### config.mk
export PLATFORM = ihp-sg13g2
export DESIGN_NAME = bus_wait_state_ctrl_flat
export DESIGN_NICKNAME = d
export VERILOG_FILES = /design/src/rtl/bus_wait_state_ctrl_if.sv /design/src/rtl/bus_wait_state_ctrl.sv /design/src/flat_wrapper.sv
export SDC_FILE = /design/constraint.sdc
export NUM_CORES = 1
export LEC_CHECK = 0
export BUFFER_PORTS_ARGS = -buffer_cell sg13g2_buf_2
export CORE_ASPECT_RATIO = 1.2
export CORE_UTILIZATION = 35
export CTS_BUF_LIST = sg13g2_buf_16
export CTS_CLUSTER_DIAMETER = 30
export DETAILED_ROUTE_END_ITERATION = 6
export MAX_ROUTING_LAYER = Metal4
export REMOVE_ABC_BUFFERS = 1
export SKIP_CTS_REPAIR_TIMING = 1
export SYNTH_ARGS = -nofsm -noshare
export SYNTH_HDL_FRONTEND = slang
export SYNTH_SLANG_ARGS = --single-unit
### constraint.sdc
create_clock -name clk -period 7.3 [get_ports clk]
set_clock_uncertainty 0.15 [all_clocks]
set_input_delay 0.73 -clock clk [delete_from_list [all_inputs] [get_ports clk]]
set_output_delay 0.73 -clock clk [all_outputs]
set_load 0.01 [all_outputs]
### src/rtl/bus_wait_state_ctrl_if.sv
// Access request/response bundle between a bus master and the wait-state controller.
// The master side also drives the region decode and the off-chip ready line.
interface bus_wait_state_ctrl_if #(
  parameter int NUM_REGIONS = 4
) ();
  localparam int RSEL_W = (NUM_REGIONS > 1) ? $clog2(NUM_REGIONS) : 1;

  logic              mem_read;
  logic              mem_write;
  logic [31:0]       mem_addr;
  logic [7:0]        mem_wdata;
  logic [RSEL_W-1:0] region_sel;
  logic              region_ext;
  logic              ext_ready;
  logic              mem_ready;
  logic              bus_error;
  logic              cfg_hit;
  logic [7:0]        cfg_rdata;

  modport master (
    output mem_read, mem_write, mem_addr, mem_wdata, region_sel, region_ext, ext_ready,
    input  mem_ready, bus_error, cfg_hit, cfg_rdata
  );

  modport slave (
    input  mem_read, mem_write, mem_addr, mem_wdata, region_sel, region_ext, ext_ready,
    output mem_ready, bus_error, cfg_hit, cfg_rdata
  );
endinterface

### src/rtl/bus_wait_state_ctrl.sv
// Per-region wait-state generator with a byte-addressed config window holding the wait counts.
// Ready comes from a counter (internal regions) or ext_ready with a timeout (external regions).
module bus_wait_state_ctrl #(
  parameter int               NUM_REGIONS = 4,
  parameter int               CNT_W       = 16,
  parameter logic [31:0]      CFG_BASE    = 32'h1A10FF80,
  parameter logic [CNT_W-1:0] RESET_WAIT  = 16'h0005,
  parameter logic [CNT_W-1:0] TIMEOUT     = 16'h0FFF
) (
  input logic                  clk,
  input logic                  rst,
  bus_wait_state_ctrl_if.slave bus
);
  localparam int               RSEL_W     = (NUM_REGIONS > 1) ? $clog2(NUM_REGIONS) : 1;
  localparam logic [CNT_W-1:0] LOW16_MASK = CNT_W'(16'hFFFF);

  typedef enum logic [1:0] {IDLE, WAIT, RECOVER} state_t;

  state_t           state_q;
  logic [CNT_W-1:0] cnt_q;
  logic [CNT_W-1:0] w_q;
  logic             ext_q;
  logic             err_q;
  logic [CNT_W-1:0] wait_q [NUM_REGIONS];
  logic [CNT_W-1:0] wait_d [NUM_REGIONS];

  logic             req;
  logic             ready;
  logic             error;
  logic [31:0]      cfg_off;
  logic             cfg_hit;
  logic [3:0]       cfg_reg;
  logic [1:0]       cfg_byte;
  logic             cfg_wr;
  logic [15:0]      rd16;
  logic [15:0]      wr16;
  logic [7:0]       cfg_rdata;
  logic [CNT_W-1:0] sel_wait;

  assign req = bus.mem_read | bus.mem_write;

  // Window spans 16 region slots; unsigned wrap makes addresses below the base miss.
  assign cfg_off  = bus.mem_addr - CFG_BASE;
  assign cfg_hit  = (cfg_off[31:6] == 26'd0);
  assign cfg_reg  = cfg_off[5:2];
  assign cfg_byte = cfg_off[1:0];

  always_comb begin
    rd16 = 16'h0000;
    for (int i = 0; i < NUM_REGIONS; i++) begin
      if (cfg_reg == 4'(i)) rd16 = 16'(wait_q[i]);
    end
    cfg_rdata = 8'h00;
    if (cfg_hit && !cfg_byte[1]) cfg_rdata = cfg_byte[0] ? rd16[15:8] : rd16[7:0];
  end

  always_comb begin
    sel_wait = '0;
    for (int i = 0; i < NUM_REGIONS; i++) begin
      if (bus.region_sel == RSEL_W'(i)) sel_wait = wait_q[i];
    end
  end

  always_comb begin
    ready = 1'b0;
    error = 1'b0;
    if (state_q == WAIT && req) begin
      if (err_q) begin
        ready = 1'b1;
        error = 1'b1;
      end else if (ext_q) begin
        if (bus.ext_ready) begin
          ready = 1'b1;
        end else if (cnt_q == TIMEOUT) begin
          ready = 1'b1;
          error = 1'b1;
        end
      end else if (cnt_q == w_q) begin
        ready = 1'b1;
      end
    end
  end

  assign bus.mem_ready = ready;
  assign bus.bus_error = error;
  assign bus.cfg_hit   = cfg_hit;
  assign bus.cfg_rdata = cfg_rdata;

  // Bytes 0/1 cover the low 16 bits of a wait register; wider counters keep their upper bits.
  assign cfg_wr = ready && !error && bus.mem_write && !bus.mem_read && cfg_hit && !cfg_byte[1];

  always_comb begin
    wr16 = cfg_byte[0] ? {bus.mem_wdata, rd16[7:0]} : {rd16[15:8], bus.mem_wdata};
    for (int i = 0; i < NUM_REGIONS; i++) begin
      wait_d[i] = wait_q[i];
      if (cfg_wr && cfg_reg == 4'(i)) begin
        wait_d[i] = (wait_q[i] & ~LOW16_MASK) | (CNT_W'(wr16) & LOW16_MASK);
      end
    end
  end

  always_ff @(posedge clk or posedge rst) begin
    if (rst) begin
      state_q <= IDLE;
      cnt_q   <= '0;
      w_q     <= '0;
      ext_q   <= 1'b0;
      err_q   <= 1'b0;
      for (int i = 0; i < NUM_REGIONS; i++) wait_q[i] <= RESET_WAIT;
    end else begin
      for (int i = 0; i < NUM_REGIONS; i++) wait_q[i] <= wait_d[i];
      case (state_q)
        IDLE: begin
          if (req) begin
            state_q <= WAIT;
            cnt_q   <= '0;
            err_q   <= bus.mem_read & bus.mem_write;
            // Config accesses always complete on-chip with zero waits.
            ext_q   <= bus.region_ext & ~cfg_hit;
            w_q     <= cfg_hit ? '0 : sel_wait;
          end
        end
        WAIT: begin
          if (!req) begin
            state_q <= IDLE;
          end else if (ready) begin
            state_q <= RECOVER;
          end else if (cnt_q != '1) begin
            cnt_q <= cnt_q + 1'b1;
          end
        end
        RECOVER: state_q <= IDLE;
        default: state_q <= IDLE;
      endcase
    end
  end
endmodule

### src/flat_wrapper.sv
// flat-port wrapper written by rule: the top's interface ports become plain ports
module bus_wait_state_ctrl_flat 
#(
  parameter int               NUM_REGIONS = 4,
  parameter int               CNT_W       = 16,
  parameter logic [31:0]      CFG_BASE    = 32'h1A10FF80,
  parameter logic [CNT_W-1:0] RESET_WAIT  = 16'h0005,
  parameter logic [CNT_W-1:0] TIMEOUT     = 16'h0FFF
)
  (clk, rst, bus_mem_read, bus_mem_write, bus_mem_addr, bus_mem_wdata, bus_region_sel, bus_region_ext, bus_ext_ready, bus_mem_ready, bus_bus_error, bus_cfg_hit, bus_cfg_rdata);
  bus_wait_state_ctrl_if #(.NUM_REGIONS(NUM_REGIONS)) bus_i ();
  input logic clk;
  input logic rst;
  input wire logic [$bits(bus_i.mem_read)-1:0] bus_mem_read;
  input wire logic [$bits(bus_i.mem_write)-1:0] bus_mem_write;
  input wire logic [$bits(bus_i.mem_addr)-1:0] bus_mem_addr;
  input wire logic [$bits(bus_i.mem_wdata)-1:0] bus_mem_wdata;
  input wire logic [$bits(bus_i.region_sel)-1:0] bus_region_sel;
  input wire logic [$bits(bus_i.region_ext)-1:0] bus_region_ext;
  input wire logic [$bits(bus_i.ext_ready)-1:0] bus_ext_ready;
  output wire logic [$bits(bus_i.mem_ready)-1:0] bus_mem_ready;
  output wire logic [$bits(bus_i.bus_error)-1:0] bus_bus_error;
  output wire logic [$bits(bus_i.cfg_hit)-1:0] bus_cfg_hit;
  output wire logic [$bits(bus_i.cfg_rdata)-1:0] bus_cfg_rdata;
  assign bus_i.mem_read = bus_mem_read;
  assign bus_i.mem_write = bus_mem_write;
  assign bus_i.mem_addr = bus_mem_addr;
  assign bus_i.mem_wdata = bus_mem_wdata;
  assign bus_i.region_sel = bus_region_sel;
  assign bus_i.region_ext = bus_region_ext;
  assign bus_i.ext_ready = bus_ext_ready;
  assign bus_mem_ready = bus_i.mem_ready;
  assign bus_bus_error = bus_i.bus_error;
  assign bus_cfg_hit = bus_i.cfg_hit;
  assign bus_cfg_rdata = bus_i.cfg_rdata;
  bus_wait_state_ctrl #(.NUM_REGIONS(NUM_REGIONS), .CNT_W(CNT_W), .CFG_BASE(CFG_BASE), .RESET_WAIT(RESET_WAIT), .TIMEOUT(TIMEOUT)) u_core (.clk(clk), .rst(rst), .bus(bus_i));
endmodule
==> reports/metrics.csv, run 1 <==
stage,metric,value,unit
die,core_region_area,0.0300,mm²
cells_and_area,layout_commonest_cell,dfrbpq_1,
global_routing,grt_pass1_vias,4442,
run_status,outcome,"finished, violations left",
power_and_ir_drop,power_leakage,1210,nW
die,row_count,50,
clocking,cts_tree,done,
clocking,clk_root_buffer_cell,buf_16,
die,die_x,194,µm
yosys,yosysSeqAreaShare,46.1,%
yosys,prevailing_post_synth_register_cell,dfrbpq_1,
drt,antenna_left,0,
worst_setup_path,worst_ep_arrival_time,2.21,ns
die,well_tap_count,0,
yosys,synthesis.yosys.warnings,1,
cells_and_area,n_antenna_cell,0,
clocking,clk_latency_worst_skew_pair,0.22,ns
timing,finalWorstPathRequiredPeriod,3.09,ns
yosys,post_synth_num_cell_types,34,
clocking,numCtsBuffers,17,
timing,rsz0062_at_grt,false,
place,placed_area,0.0110,mm²
yosys,syn_inst,526,
drt,wl_per_cell,33.4,µm
yosys,synthesis.area,0.0106,mm²
worst_setup_path,worst_ep_required_time,6.42,ns
timing,post-route-period-util,42.3,%
die,die-area,0.0439,mm²
timing,max_freq,0.324,GHz
clocking,clock_tree.htree_level_count,4,
yosys,postSynthAreaPerCell,20.2,µm²
clocking,clockBufferDepth,2,
flow_run,maxCapViolations,0,
place,dp_cells,593,
hold_path,worstHoldPathType,register to register,
worst_setup_path,crit_path_start,bus_mem_addr[23],
power_and_ir_drop,vdd_ir_drop_max,0.00147,V
clocking,cts.sinks,100,
cells_and_area,flow.area_growth_from_synthesis,10.8,%
die,fp.dieH,226,µm
yosys,register_bit_count_reported_by_yosys,100,
worst_setup_path,criticalPathCategory,primary input to primary output,
place,finalWeightedCongestion,0.607,
die,initial_utilization,35.4,%
timing,finalSetupViolations,0,
global_routing,grt_max_degree,17,
drt,drt_iter0_drc,204,
place,number_of_buffer_cells_added_on_primary_ports,58,
global_routing,grt_first_pass_wirelength,31900,µm
timing,drv_fanout,1,
drt,drc_errors,0,
worst_setup_path,r2r_setup_slack,4.83,ns
global_routing,globalRouteTotalUtil,8.80,%
timing,max_slew_margin,81.7,%
drt,routed_via_density,7.07,
die,io_pins,59,
timing,worst-slew-pin-transition,0.459,ns
global_routing,grt-ovfl-total,0,
hold_path,min_delay_src,u_core.w_q[3],
power_and_ir_drop,power_per_cell_area,130,mW/mm²
place,post-dp-hpwl,16000,µm
global_routing,grt_antenna_before_repair,0,
cells_and_area,layout.cells.non_filler,622,
clocking,clkSlewWorstSetupHoldPaths,0.03,ns
worst_setup_path,worst-path-max-fanout,8,
worst_setup_path,crit_path_start_kind,primary input,
cells_and_area,finish.instance_area,0.0118,mm²
drt,detailed_routing_iterations_pass_1,4,
cells_and_area,drive_above_1_share,17.4,%
run_status,violations_in_the_final_reports,fanout limit,
timing,tns,0,ns
timing,timing.final.hold_violations,0,
cells_and_area,layout.cells.most_common_list,"100 x dfrbpq_1, 58 x buf_2, 56 x buf_1, 43 x nand2_1",
drt,route.vias.total,4395,
worst_setup_path,crit_path_end_kind,primary output,
timing,timing_max_transition_violations_final,0,
worst_setup_path,worst_r2r_startpoint,u_core.cnt_q[0],
cells_and_area,finish.net_count,660,
drt,drt_wl_total,20800,µm
## cell families (layout without fill, tap and decap cells)
family / Yosys count / after routing / share of synthesized area (%)
buffers and inverters: 76 / 172 / 7.27
DFF: 100 / 100 / 46.1
muxes: 97 / 97 / 23.0
xor gates and xnor gates: 16 / 16 / 2.18
AOI/OAI and AO/OA: 77 / 77 / 7.30
and+or+nand+nor: 160 / 160 / 14.2
## where the power goes
part | switching [mW] | internal (mW)
clock network | 0.166 | 0.341
logic | 0.147 | 0.0932
registers | 0.0148 | 0.772
## worst paths after layout
kind	endpoint	cells past startpoint
max	bus_cfg_rdata[5]	8
min	u_core.w_q[3]	2
max reg2reg	u_core.wait_q[26]	7
min reg2reg	u_core.w_q[3]	2
max in group asynchronous	u_core.wait_q[43]	6
min in group asynchronous	u_core.cnt_q[8]	2
## critical path, cell delays in order
cell and delay [ns]:
buf_2 0.06, or4_1 0.20, nor4_1 0.11, nand4_1 0.38, inv_1 0.11, nand2b_1 0.33, a21oi_1 0.17, buf_2 0.12
## sequential cells by signal, indices dropped and copies added, names as in the netlist
name and flops:
u_core.cnt_q 16, u_core.err_q 1, u_core.ext_q 1, u_core.state_q 2
u_core.w_q 16, u_core.wait_q 64
## Yosys cell counts (6+ instances only)
cell	n	area share, %
o21ai_1	39	3.3
nor2_1	16	1.1
xor2_1	15	2.0
buf_8	6	1.3
mux2_2	24	4.5
buf_1	27	1.8
a22oi_1	7	0.71
nand3_1	41	3.5
nand2_1	43	2.9
nand2b_1	6	0.51
mux2_1	41	7.0
mux4_1	32	11
dfrbpq_1	100	46
or4_1	7	0.96
a21o_1	15	1.8
a21oi_1	14	1.2
inv_1	29	1.5
buf_2	9	0.77
nor4_1	14	1.4
## area by class of cell
cell class / instances / area (µm²)
fillers: 1821 / 18200
clock inverters: 12 / 65.3
clock buffers: 17 / 771
multi-input cells: 350 / 4970
flip-flops and latches: 100 / 4900
repair buffers: 114 / 933
inverters: 29 / 158
## through the flow
stage / power (mW) / hold WS [ns] / util, % / setup WS [ns]
2_1_floorplan: 0.941 / 0.120 / - / 4.20
3_3_place_gp: 1.02 / 0.134 / 36.5 / 4.12
3_5_place_dp: 1.03 / 0.138 / 36.5 / 4.16
4_1_cts: 1.54 / 0.146 / 39.3 / 4.15
5_1_grt: 1.59 / 0.154 / 39.3 / 3.98
6_report: 1.54 / 0.143 / 39.3 / 4.21
## metal layers
metal,share of wire (%),routed length (µm),up-vias,global-route usage (%)
Metal5,0,0,-,-
Metal4,3.0,627,0,0.197
Metal3,42,8720,93,9.73
Metal2,55,11500,2098,16.3
Metal1,-,-,2204,-
Note: power is estimated with default switching activity, not from simulation.
==> inputs of run 2 (changes only) <==
--- a/config.mk
+++ b/config.mk
@@ -5,6 +5,7 @@
 export SDC_FILE = /design/constraint.sdc
 export NUM_CORES = 1
 export LEC_CHECK = 0
+export ABC_AREA = 1
 export BUFFER_PORTS_ARGS = -buffer_cell sg13g2_buf_2
 export CORE_ASPECT_RATIO = 1.2
 export CORE_UTILIZATION = 35
==> constraint.sdc (replaced) <==
create_clock -name clk -period 2.9 [get_ports clk]
set_clock_uncertainty 0.15 [all_clocks]
set_input_delay 0.29 -clock clk [delete_from_list [all_inputs] [get_ports clk]]
set_output_delay 0.29 -clock clk [all_outputs]
set_load 0.01 [all_outputs]
==> reports/metrics.csv, run 2 <==
stage,metric,value,unit,change
run_status,outcome,"finished, violations left",,
run_status,violations_in_the_final_reports,fanout limit,,
yosys,post_synth_num_cell_types,30,,-12%
die,io_pins,59,,unchanged
worst_setup_path,crit_path_end_kind,register,,
timing,tns,0,ns,unchanged
place,dp_cells,858,,+45%
global_routing,grt_pass1_vias,5725,,+29%
global_routing,grt_max_degree,17,,unchanged
drt,routed_via_density,6.63,,-6.1%
yosys,yosysTopAreaCellShare,46.0,%,-0.077 points
cells_and_area,layout.cells.non_filler,887,,+43%
yosys,synthesis.yosys.warnings,1,,unchanged
timing,max_freq,0.429,GHz,
place,dpl_worst_slack,0.590,ns,-3.57 ns
clocking,clockBufferDepth,2,,unchanged
worst_setup_path,worst_ep_required_time,2.85,ns,-3.57 ns
yosys,syn_inst,758,,+44%
timing,max_slew_margin,87.1,%,+5.5 points
die,core_region_area,0.0300,mm²,unchanged
place,finalWeightedCongestion,0.610,,+0.63%
timing,finalSetupViolations,0,,unchanged
clocking,clock_tree.htree_level_count,4,,unchanged
clocking,cts_tree,done,,
timing,rsz0062_at_grt,false,,
cells_and_area,largest_register_ffs,64,,unchanged
yosys,postSynthAreaPerCell,14.1,µm²,-30%
die,row_count,50,,unchanged
timing,setup_ws,0.569,ns,-3.64 ns
cells_and_area,n_antenna_cell,0,,unchanged
global_routing,grt_first_pass_wirelength,38000,µm,+19%
cells_and_area,layout.cells.most_common_list,"197 x nand2_1, 100 x dfrbpq_1, 91 x buf_1, 74 x inv_1, 72 x nand4_1",,
die,die_x,194,µm,about the same
cells_and_area,flow.area_growth_from_synthesis,14.8,%,
worst_setup_path,crit_path_start_kind,register,,
clocking,cts.sinks,100,,unchanged
die,die-area,0.0439,mm²,+0.15%
global_routing,globalRouteTotalUtil,10.3,%,+1.5 points
drt,highest-signal-layer,Metal4,,
power_and_ir_drop,power.total,3.81,mW,+150%
clocking,clk_latency_worst_skew_pair,0.23,ns,about the same
drt,wl_metal3,9770,µm,+12%
drt,wirelength_metal2,13200,µm,+15%
power_and_ir_drop,internal_power,2.96,mW,+150%
yosys,synthesis.area,0.0107,mm²,+0.19%
yosys,synth.area.top_cells,"dfrbpq_1 46%, nand2_1 13%, nand4_1 7.4%, a22oi_1 6.2%, inv_1 3.2%",,
drt,route.vias.total,5883,,+34%
die,well_tap_count,0,,unchanged
power_and_ir_drop,power_frac_clock,33.8,%,+0.7 points
timing,timing_max_transition_violations_final,0,,unchanged
drt,drt_wl_total,24400,µm,+17%
cells_and_area,registers_with_the_most_flip_flops,"u_core.wait_q x64, u_core.cnt_q x16, u_core.w_q x16",,
global_routing,grt-ovfl-total,0,,unchanged
timing,post-route-period-util,80.4,%,
power_and_ir_drop,vdd_ir_drop_max,0.00424,V,+190%
yosys,synth.most_common_cell,nand2_1,,
timing,drv_fanout,1,,unchanged
timing,finalWorstPathRequiredPeriod,2.33,ns,
worst_setup_path,worst-path-max-fanout,8,,unchanged
place,post-dp-hpwl,19000,µm,+19%
die,initial_utilization,35.5,%,+0.066 points
cells_and_area,layout_commonest_cell,nand2_1,,
power_and_ir_drop,switching_power,0.853,mW,+160%
yosys,synth_top_cell_by_area,dfrbpq_1,,
clocking,numCtsBuffers,17,,unchanged
timing,worst-slew-pin-transition,0.322,ns,-0.137 ns
power_and_ir_drop,power_leakage,1160,nW,-3.8%
clocking,clkSlewWorstSetupHoldPaths,0.03,ns,about the same
drt,drc_errors,0,,unchanged
yosys,netlist_top_cells_count,"197 x nand2_1, 100 x dfrbpq_1, 72 x nand4_1",,
power_and_ir_drop,p_seq_share,52.0,%,+0.8 points
cells_and_area,max_flop_register,u_core.wait_q,,
global_routing,grt_antenna_before_repair,0,,unchanged
yosys,register_bit_count_reported_by_yosys,100,,unchanged
yosys,yosysSeqAreaShare,46.0,%,-0.077 points
drt,wl_per_cell,27.5,µm,-18%
drt,detailed_routing_iterations_pass_1,4,,unchanged
die,fp.dieH,226,µm,about the same
drt,antenna_left,0,,unchanged
cells_and_area,finish.net_count,925,,+40%
cells_and_area,drive_above_1_share,11.3,%,-6.1 points
clocking,clk_root_buffer_cell,buf_16,,
flow_run,maxCapViolations,0,,unchanged
power_and_ir_drop,power.share.switching,22.4,%,+0.98 points
power_and_ir_drop,power_per_cell_area,311,mW/mm²,+140%
drt,drt_iter0_drc,433,,+110%
place,number_of_buffer_cells_added_on_primary_ports,58,,unchanged
yosys,prevailing_post_synth_register_cell,dfrbpq_1,,
drt,metal4_length,1400,µm,+120%
worst_setup_path,worst_ep_arrival_time,2.28,ns,+0.07 ns
hold_path,worstHoldPathType,primary input to register,,
worst_setup_path,criticalPathCategory,register to register,,
power_and_ir_drop,comb_power_share,14.2,%,-1.5 points
timing,fin_hold_ws,0.108,ns,-0.0344 ns
timing,timing.final.hold_violations,0,,unchanged
run 2: cell families after synthesis:
| kind of cell | count (synthesis) | synth area share (%) |
|---|---|---|
| mux | 6 | 1.02 |
| simple gates | 401 | 32.0 |
| compound gates | 130 | 12.6 |
| flops | 100 | 46.0 |
| buf+inv | 116 | 7.73 |
| xor+xnor | 5 | 0.681 |
run 2: critical path, stage by stage (launching register included):
cell	delay (ns)
dfrbpq_1	0.24
nand3_1	0.17
nor3_2	0.16
nand4_1	0.20
nor3_2	0.13
buf_1	0.15
nand3_1	0.18
nor3_2	0.16
nand2_2	0.08
nor2b_2	0.08
nand2_2	0.06
nand2_2	0.10
buf_1	0.24
nand2_1	0.09
nand2_1	0.04
run 2: through the flow:
step           util, %  cell area (µm²)
3_5_place_dp      38.0            11400
4_1_cts           40.8            12200
2_1_floorplan        -            10200
5_1_grt           40.8            12200
6_report          40.8            12200
3_3_place_gp      38.0            11400
run 2: area by class of cell:
| class | count | area (µm²) |
|---|---|---|
| fill | 1915 | 17800 |
| multi-input combinational | 542 | 4940 |
| sequential | 100 | 4900 |
| timing repair buffer | 154 | 1230 |
| clock buffer | 17 | 771 |
| inverter | 62 | 337 |
| clock inverter | 12 | 65.3 |
run 2: path summary, 6_finish.rpt:
kind	start	end	slack, ns	depth (start not counted)
worst max-delay path	u_core.cnt_q[1]	u_core.cnt_q[9]	0.57	14
worst min register to register	u_core.wait_q[48]	u_core.wait_q[48]	0.14	2
worst min-delay path	bus_mem_read	u_core.err_q	0.11	3
max in group asynchronous	rst	u_core.wait_q[42]	1.59	5
min in group asynchronous	rst	u_core.cnt_q[15]	0.23	2
worst max register to register	u_core.cnt_q[1]	u_core.cnt_q[9]	0.57	14
run 2: power groups by stage:
stage               combinational (mW)  sequential [mW]  clock (mW)
global route                     0.604             1.99        1.35
floorplan                        0.297             1.99           0
finish                           0.542             1.98        1.29
global placement                 0.534             2.00           0
detailed placement               0.537             2.00           0
CTS                              0.541             1.98        1.30
run 2: layer usage:
layer,GRT usage (%),up-vias
Metal1,-,2954
Metal2,19.7,2701
Metal3,10.8,228
Metal4,0.207,0
Metal5,-,-
==> inputs of run 3 (changes only) <==
--- a/config.mk
+++ b/config.mk
@@ -5,7 +5,7 @@
 export SDC_FILE = /design/constraint.sdc
 export NUM_CORES = 1
 export LEC_CHECK = 0
-export ABC_AREA = 1
+export ABC_AREA = 0
 export BUFFER_PORTS_ARGS = -buffer_cell sg13g2_buf_2
 export CORE_ASPECT_RATIO = 1.2
 export CORE_UTILIZATION = 35
==> constraint.sdc (replaced) <==
create_clock -name clk -period 2.1 [get_ports clk]
set_clock_uncertainty 0.15 [all_clocks]
set_input_delay 0.21 -clock clk [delete_from_list [all_inputs] [get_ports clk]]
set_output_delay 0.21 -clock clk [all_outputs]
set_load 0.01 [all_outputs]
==> reports/metrics.csv, run 3 (synthesis results as in run 1) <==
stage,metric,value,unit,change
worst_setup_path,worst_ep_arrival_time,1.90,ns,-0.38 ns
worst_setup_path,worst_ep_required_time,2.05,ns,-0.80 ns
worst_setup_path,r2r-end,u_core.wait_q[54],,
die,io_pins,59,,unchanged
run_status,outcome,"finished, violations left",,
clocking,clockBufferDepth,2,,unchanged
timing,timing_max_transition_violations_final,0,,unchanged
power_and_ir_drop,internal_power,4.21,mW,+42%
drt,antenna_left,0,,unchanged
timing,drv_fanout,1,,unchanged
die,fp.dieH,226,µm,about the same
worst_setup_path,r2r.worst_path.cells,7,,-7
cells_and_area,finish.instance_area,0.0119,mm²,-2.6%
hold_path,worstHoldPathType,primary input to register,,
clocking,clock_tree.htree_level_count,4,,unchanged
place,number_of_buffer_cells_added_on_primary_ports,58,,unchanged
timing,post-route-period-util,93.1,%,+13 points
worst_setup_path,r2r_setup_slack,0.15,ns,-0.42 ns
clocking,clk_latency_worst_skew_pair,0.22,ns,about the same
power_and_ir_drop,power_frac_clock,33.0,%,-0.8 points
clocking,numCtsBuffers,17,,unchanged
power_and_ir_drop,power_leakage,1200,nW,+3.5%
cells_and_area,layout.cells.most_common_list,"100 x dfrbpq_1, 65 x buf_2, 65 x buf_1, 43 x nand2_1",,
place,placed_area,0.0111,mm²,-2.8%
power_and_ir_drop,p_seq_share,51.0,%,-1.0 points
power_and_ir_drop,comb_power_share,16.0,%,+1.8 points
hold_path,hold-path-endpoint,u_core.ext_q,,
worst_setup_path,crit_path_end_kind,register,,
hold_path,min_delay_src,bus_region_ext,,
timing,finalWorstPathRequiredPeriod,1.95,ns,-0.377 ns
cells_and_area,flow.area_growth_from_synthesis,12.1,%,
cells_and_area,max_flop_register,u_core.wait_q,,
worst_setup_path,worst_r2r_startpoint,u_core.cnt_q[10],,
place,dp_cells,609,,-29%
die,row_count,50,,unchanged
global_routing,globalRoutemetal2Util,15.9,%,-3.8 points
cells_and_area,drive_above_1_share,18.0,%,+6.8 points
die,core_region_area,0.0300,mm²,unchanged
worst_setup_path,criticalPathCategory,register to register,,
global_routing,globalRouteTotalUtil,8.76,%,-1.5 points
place,finalWeightedCongestion,0.609,,-0.20%
drt,wl_per_cell,32.2,µm,+17%
drt,drt_wl_total,20500,µm,-16%
worst_setup_path,crit_path_start_kind,register,,
clocking,clk_root_buffer_cell,buf_16,,
global_routing,grt-ovfl-total,0,,unchanged
power_and_ir_drop,switching_power,1.16,mW,+36%
drt,route.vias.total,4384,,-25%
die,die-area,0.0439,mm²,-0.15%
cells_and_area,layout_commonest_cell,dfrbpq_1,,
drt,drc_errors,0,,unchanged
timing,finalSetupViolations,0,,unchanged
cells_and_area,layout.cells.non_filler,638,,-28%
drt,drt_iter0_drc,239,,-45%
timing,max_freq,0.512,GHz,+19%
global_routing,grt_first_pass_wirelength,31800,µm,-16%
cells_and_area,final.fill_count,1819,,-5.0%
place,post-dp-hpwl,16000,µm,-16%
global_routing,grt_busiest_layer,Metal2,,
cells_and_area,n_antenna_cell,0,,unchanged
die,die_x,194,µm,about the same
power_and_ir_drop,vdd_ir_drop_max,0.00417,V,-1.6%
die,initial_utilization,35.4,%,-0.066 points
die,well_tap_count,0,,unchanged
timing,max_slew_margin,86.6,%,-0.57 points
power_and_ir_drop,power_per_cell_area,450,mW/mm²,+45%
global_routing,globalRoutemetal3Util,10.0,%,-0.77 points
run_status,violations_in_the_final_reports,fanout limit,,
cells_and_area,registers_with_the_most_flip_flops,"u_core.wait_q x64, u_core.cnt_q x16, u_core.w_q x16",,
cells_and_area,largest_register_ffs,64,,unchanged
cells_and_area,finish.net_count,676,,-27%
clocking,clkSlewWorstSetupHoldPaths,0.03,ns,about the same
timing,timing.final.hold_violations,0,,unchanged
power_and_ir_drop,power.share.switching,21.5,%,-0.84 points
global_routing,grt_antenna_before_repair,0,,unchanged
worst_setup_path,worst-path-max-fanout,6,,-2
drt,detailed_routing_iterations_pass_1,4,,unchanged
clocking,cts_tree,done,,
cells_and_area,finish.utilization,39.7,%,-1.1 points
global_routing,grt_max_degree,17,,unchanged
timing,worst-slew-pin-transition,0.337,ns,+0.0143 ns
flow_run,maxCapViolations,0,,unchanged
clocking,cts.sinks,100,,unchanged
hold_path,hold_depth,3,,unchanged
global_routing,grt_pass1_vias,4626,,-19%
global_routing,gr-usage-metal4,0.0592,%,-0.15 points
drt,routed_via_density,6.87,,+3.6%
timing,rsz0062_at_grt,false,,
run 3: cell count changes in the layout (fill, tap and decap cells not counted), moves of 15 or more:
cell / previous run / this run
mux2_2: 0 / 24
inv_1: 74 / 41
buf_1: 91 / 65
nand2_1: 197 / 43
a21oi_1: 29 / 14
mux2_1: 6 / 41
nand4_1: 72 / 5
a22oi_1: 61 / 7
mux4_1: 0 / 32
nor2_1: 46 / 16
run 3: worst max-delay path by stage:
stage                          start           endpoint
floorplan           bus_mem_addr[23]  u_core.wait_q[10]
global placement    bus_mem_addr[23]  u_core.wait_q[53]
detailed placement  bus_mem_addr[23]  u_core.wait_q[54]
CTS                 u_core.cnt_q[15]  u_core.wait_q[54]
global route        u_core.cnt_q[15]   u_core.wait_q[9]
finish              u_core.cnt_q[10]  u_core.wait_q[54]
run 3: critical path, cell delays in order, from the launching register on:
cell,delay (ns)
dfrbpq_1,0.25
nand4_1,0.18
or4_2,0.30
o21ai_1,0.15
a21oi_2,0.15
nor4_2,0.22
buf_1,0.22
mux2_2,0.22
run 3: area by class of cell:
class	instances	area [µm²]	share of cell area, %
timing repair buffer	130	1060	8.90
inverter	29	158	1.32
multi-input combinational	350	4970	41.7
sequential	100	4900	41.1
clock inverter	12	65.3	0.548
clock buffer	17	771	6.47
run 3: metal layers:
layer | vias to the layer above | wire [µm]
Metal3 | 107 | 8850
Metal2 | 2045 | 11000
Metal5 | - | 0
Metal4 | 0 | 688
Metal1 | 2232 | -
run 3: power groups by stage:
stage | Clock [mW] | Combinational [mW] | Sequential, mW
after global placement | 0 | 0.827 | 2.75
final | 1.77 | 0.858 | 2.74
after floorplan | 0 | 0.525 | 2.75
after CTS | 1.79 | 0.852 | 2.73
after global routing | 1.87 | 0.942 | 2.74
after detailed placement | 0 | 0.847 | 2.76
run 3: metrics by stage:
step	setup TNS [ns]	total power [mW]	setup WS, ns	hold WS [ns]
after detailed placement	0	3.60	0.0557	0.139
final	0	5.37	0.146	0.0548
after global routing	0	5.55	0.00903	0.0210
after global placement	0	3.58	0.0802	0.133
after floorplan	-48.92	3.27	-0.483	0.120
after CTS	0	5.38	0.149	0.0189
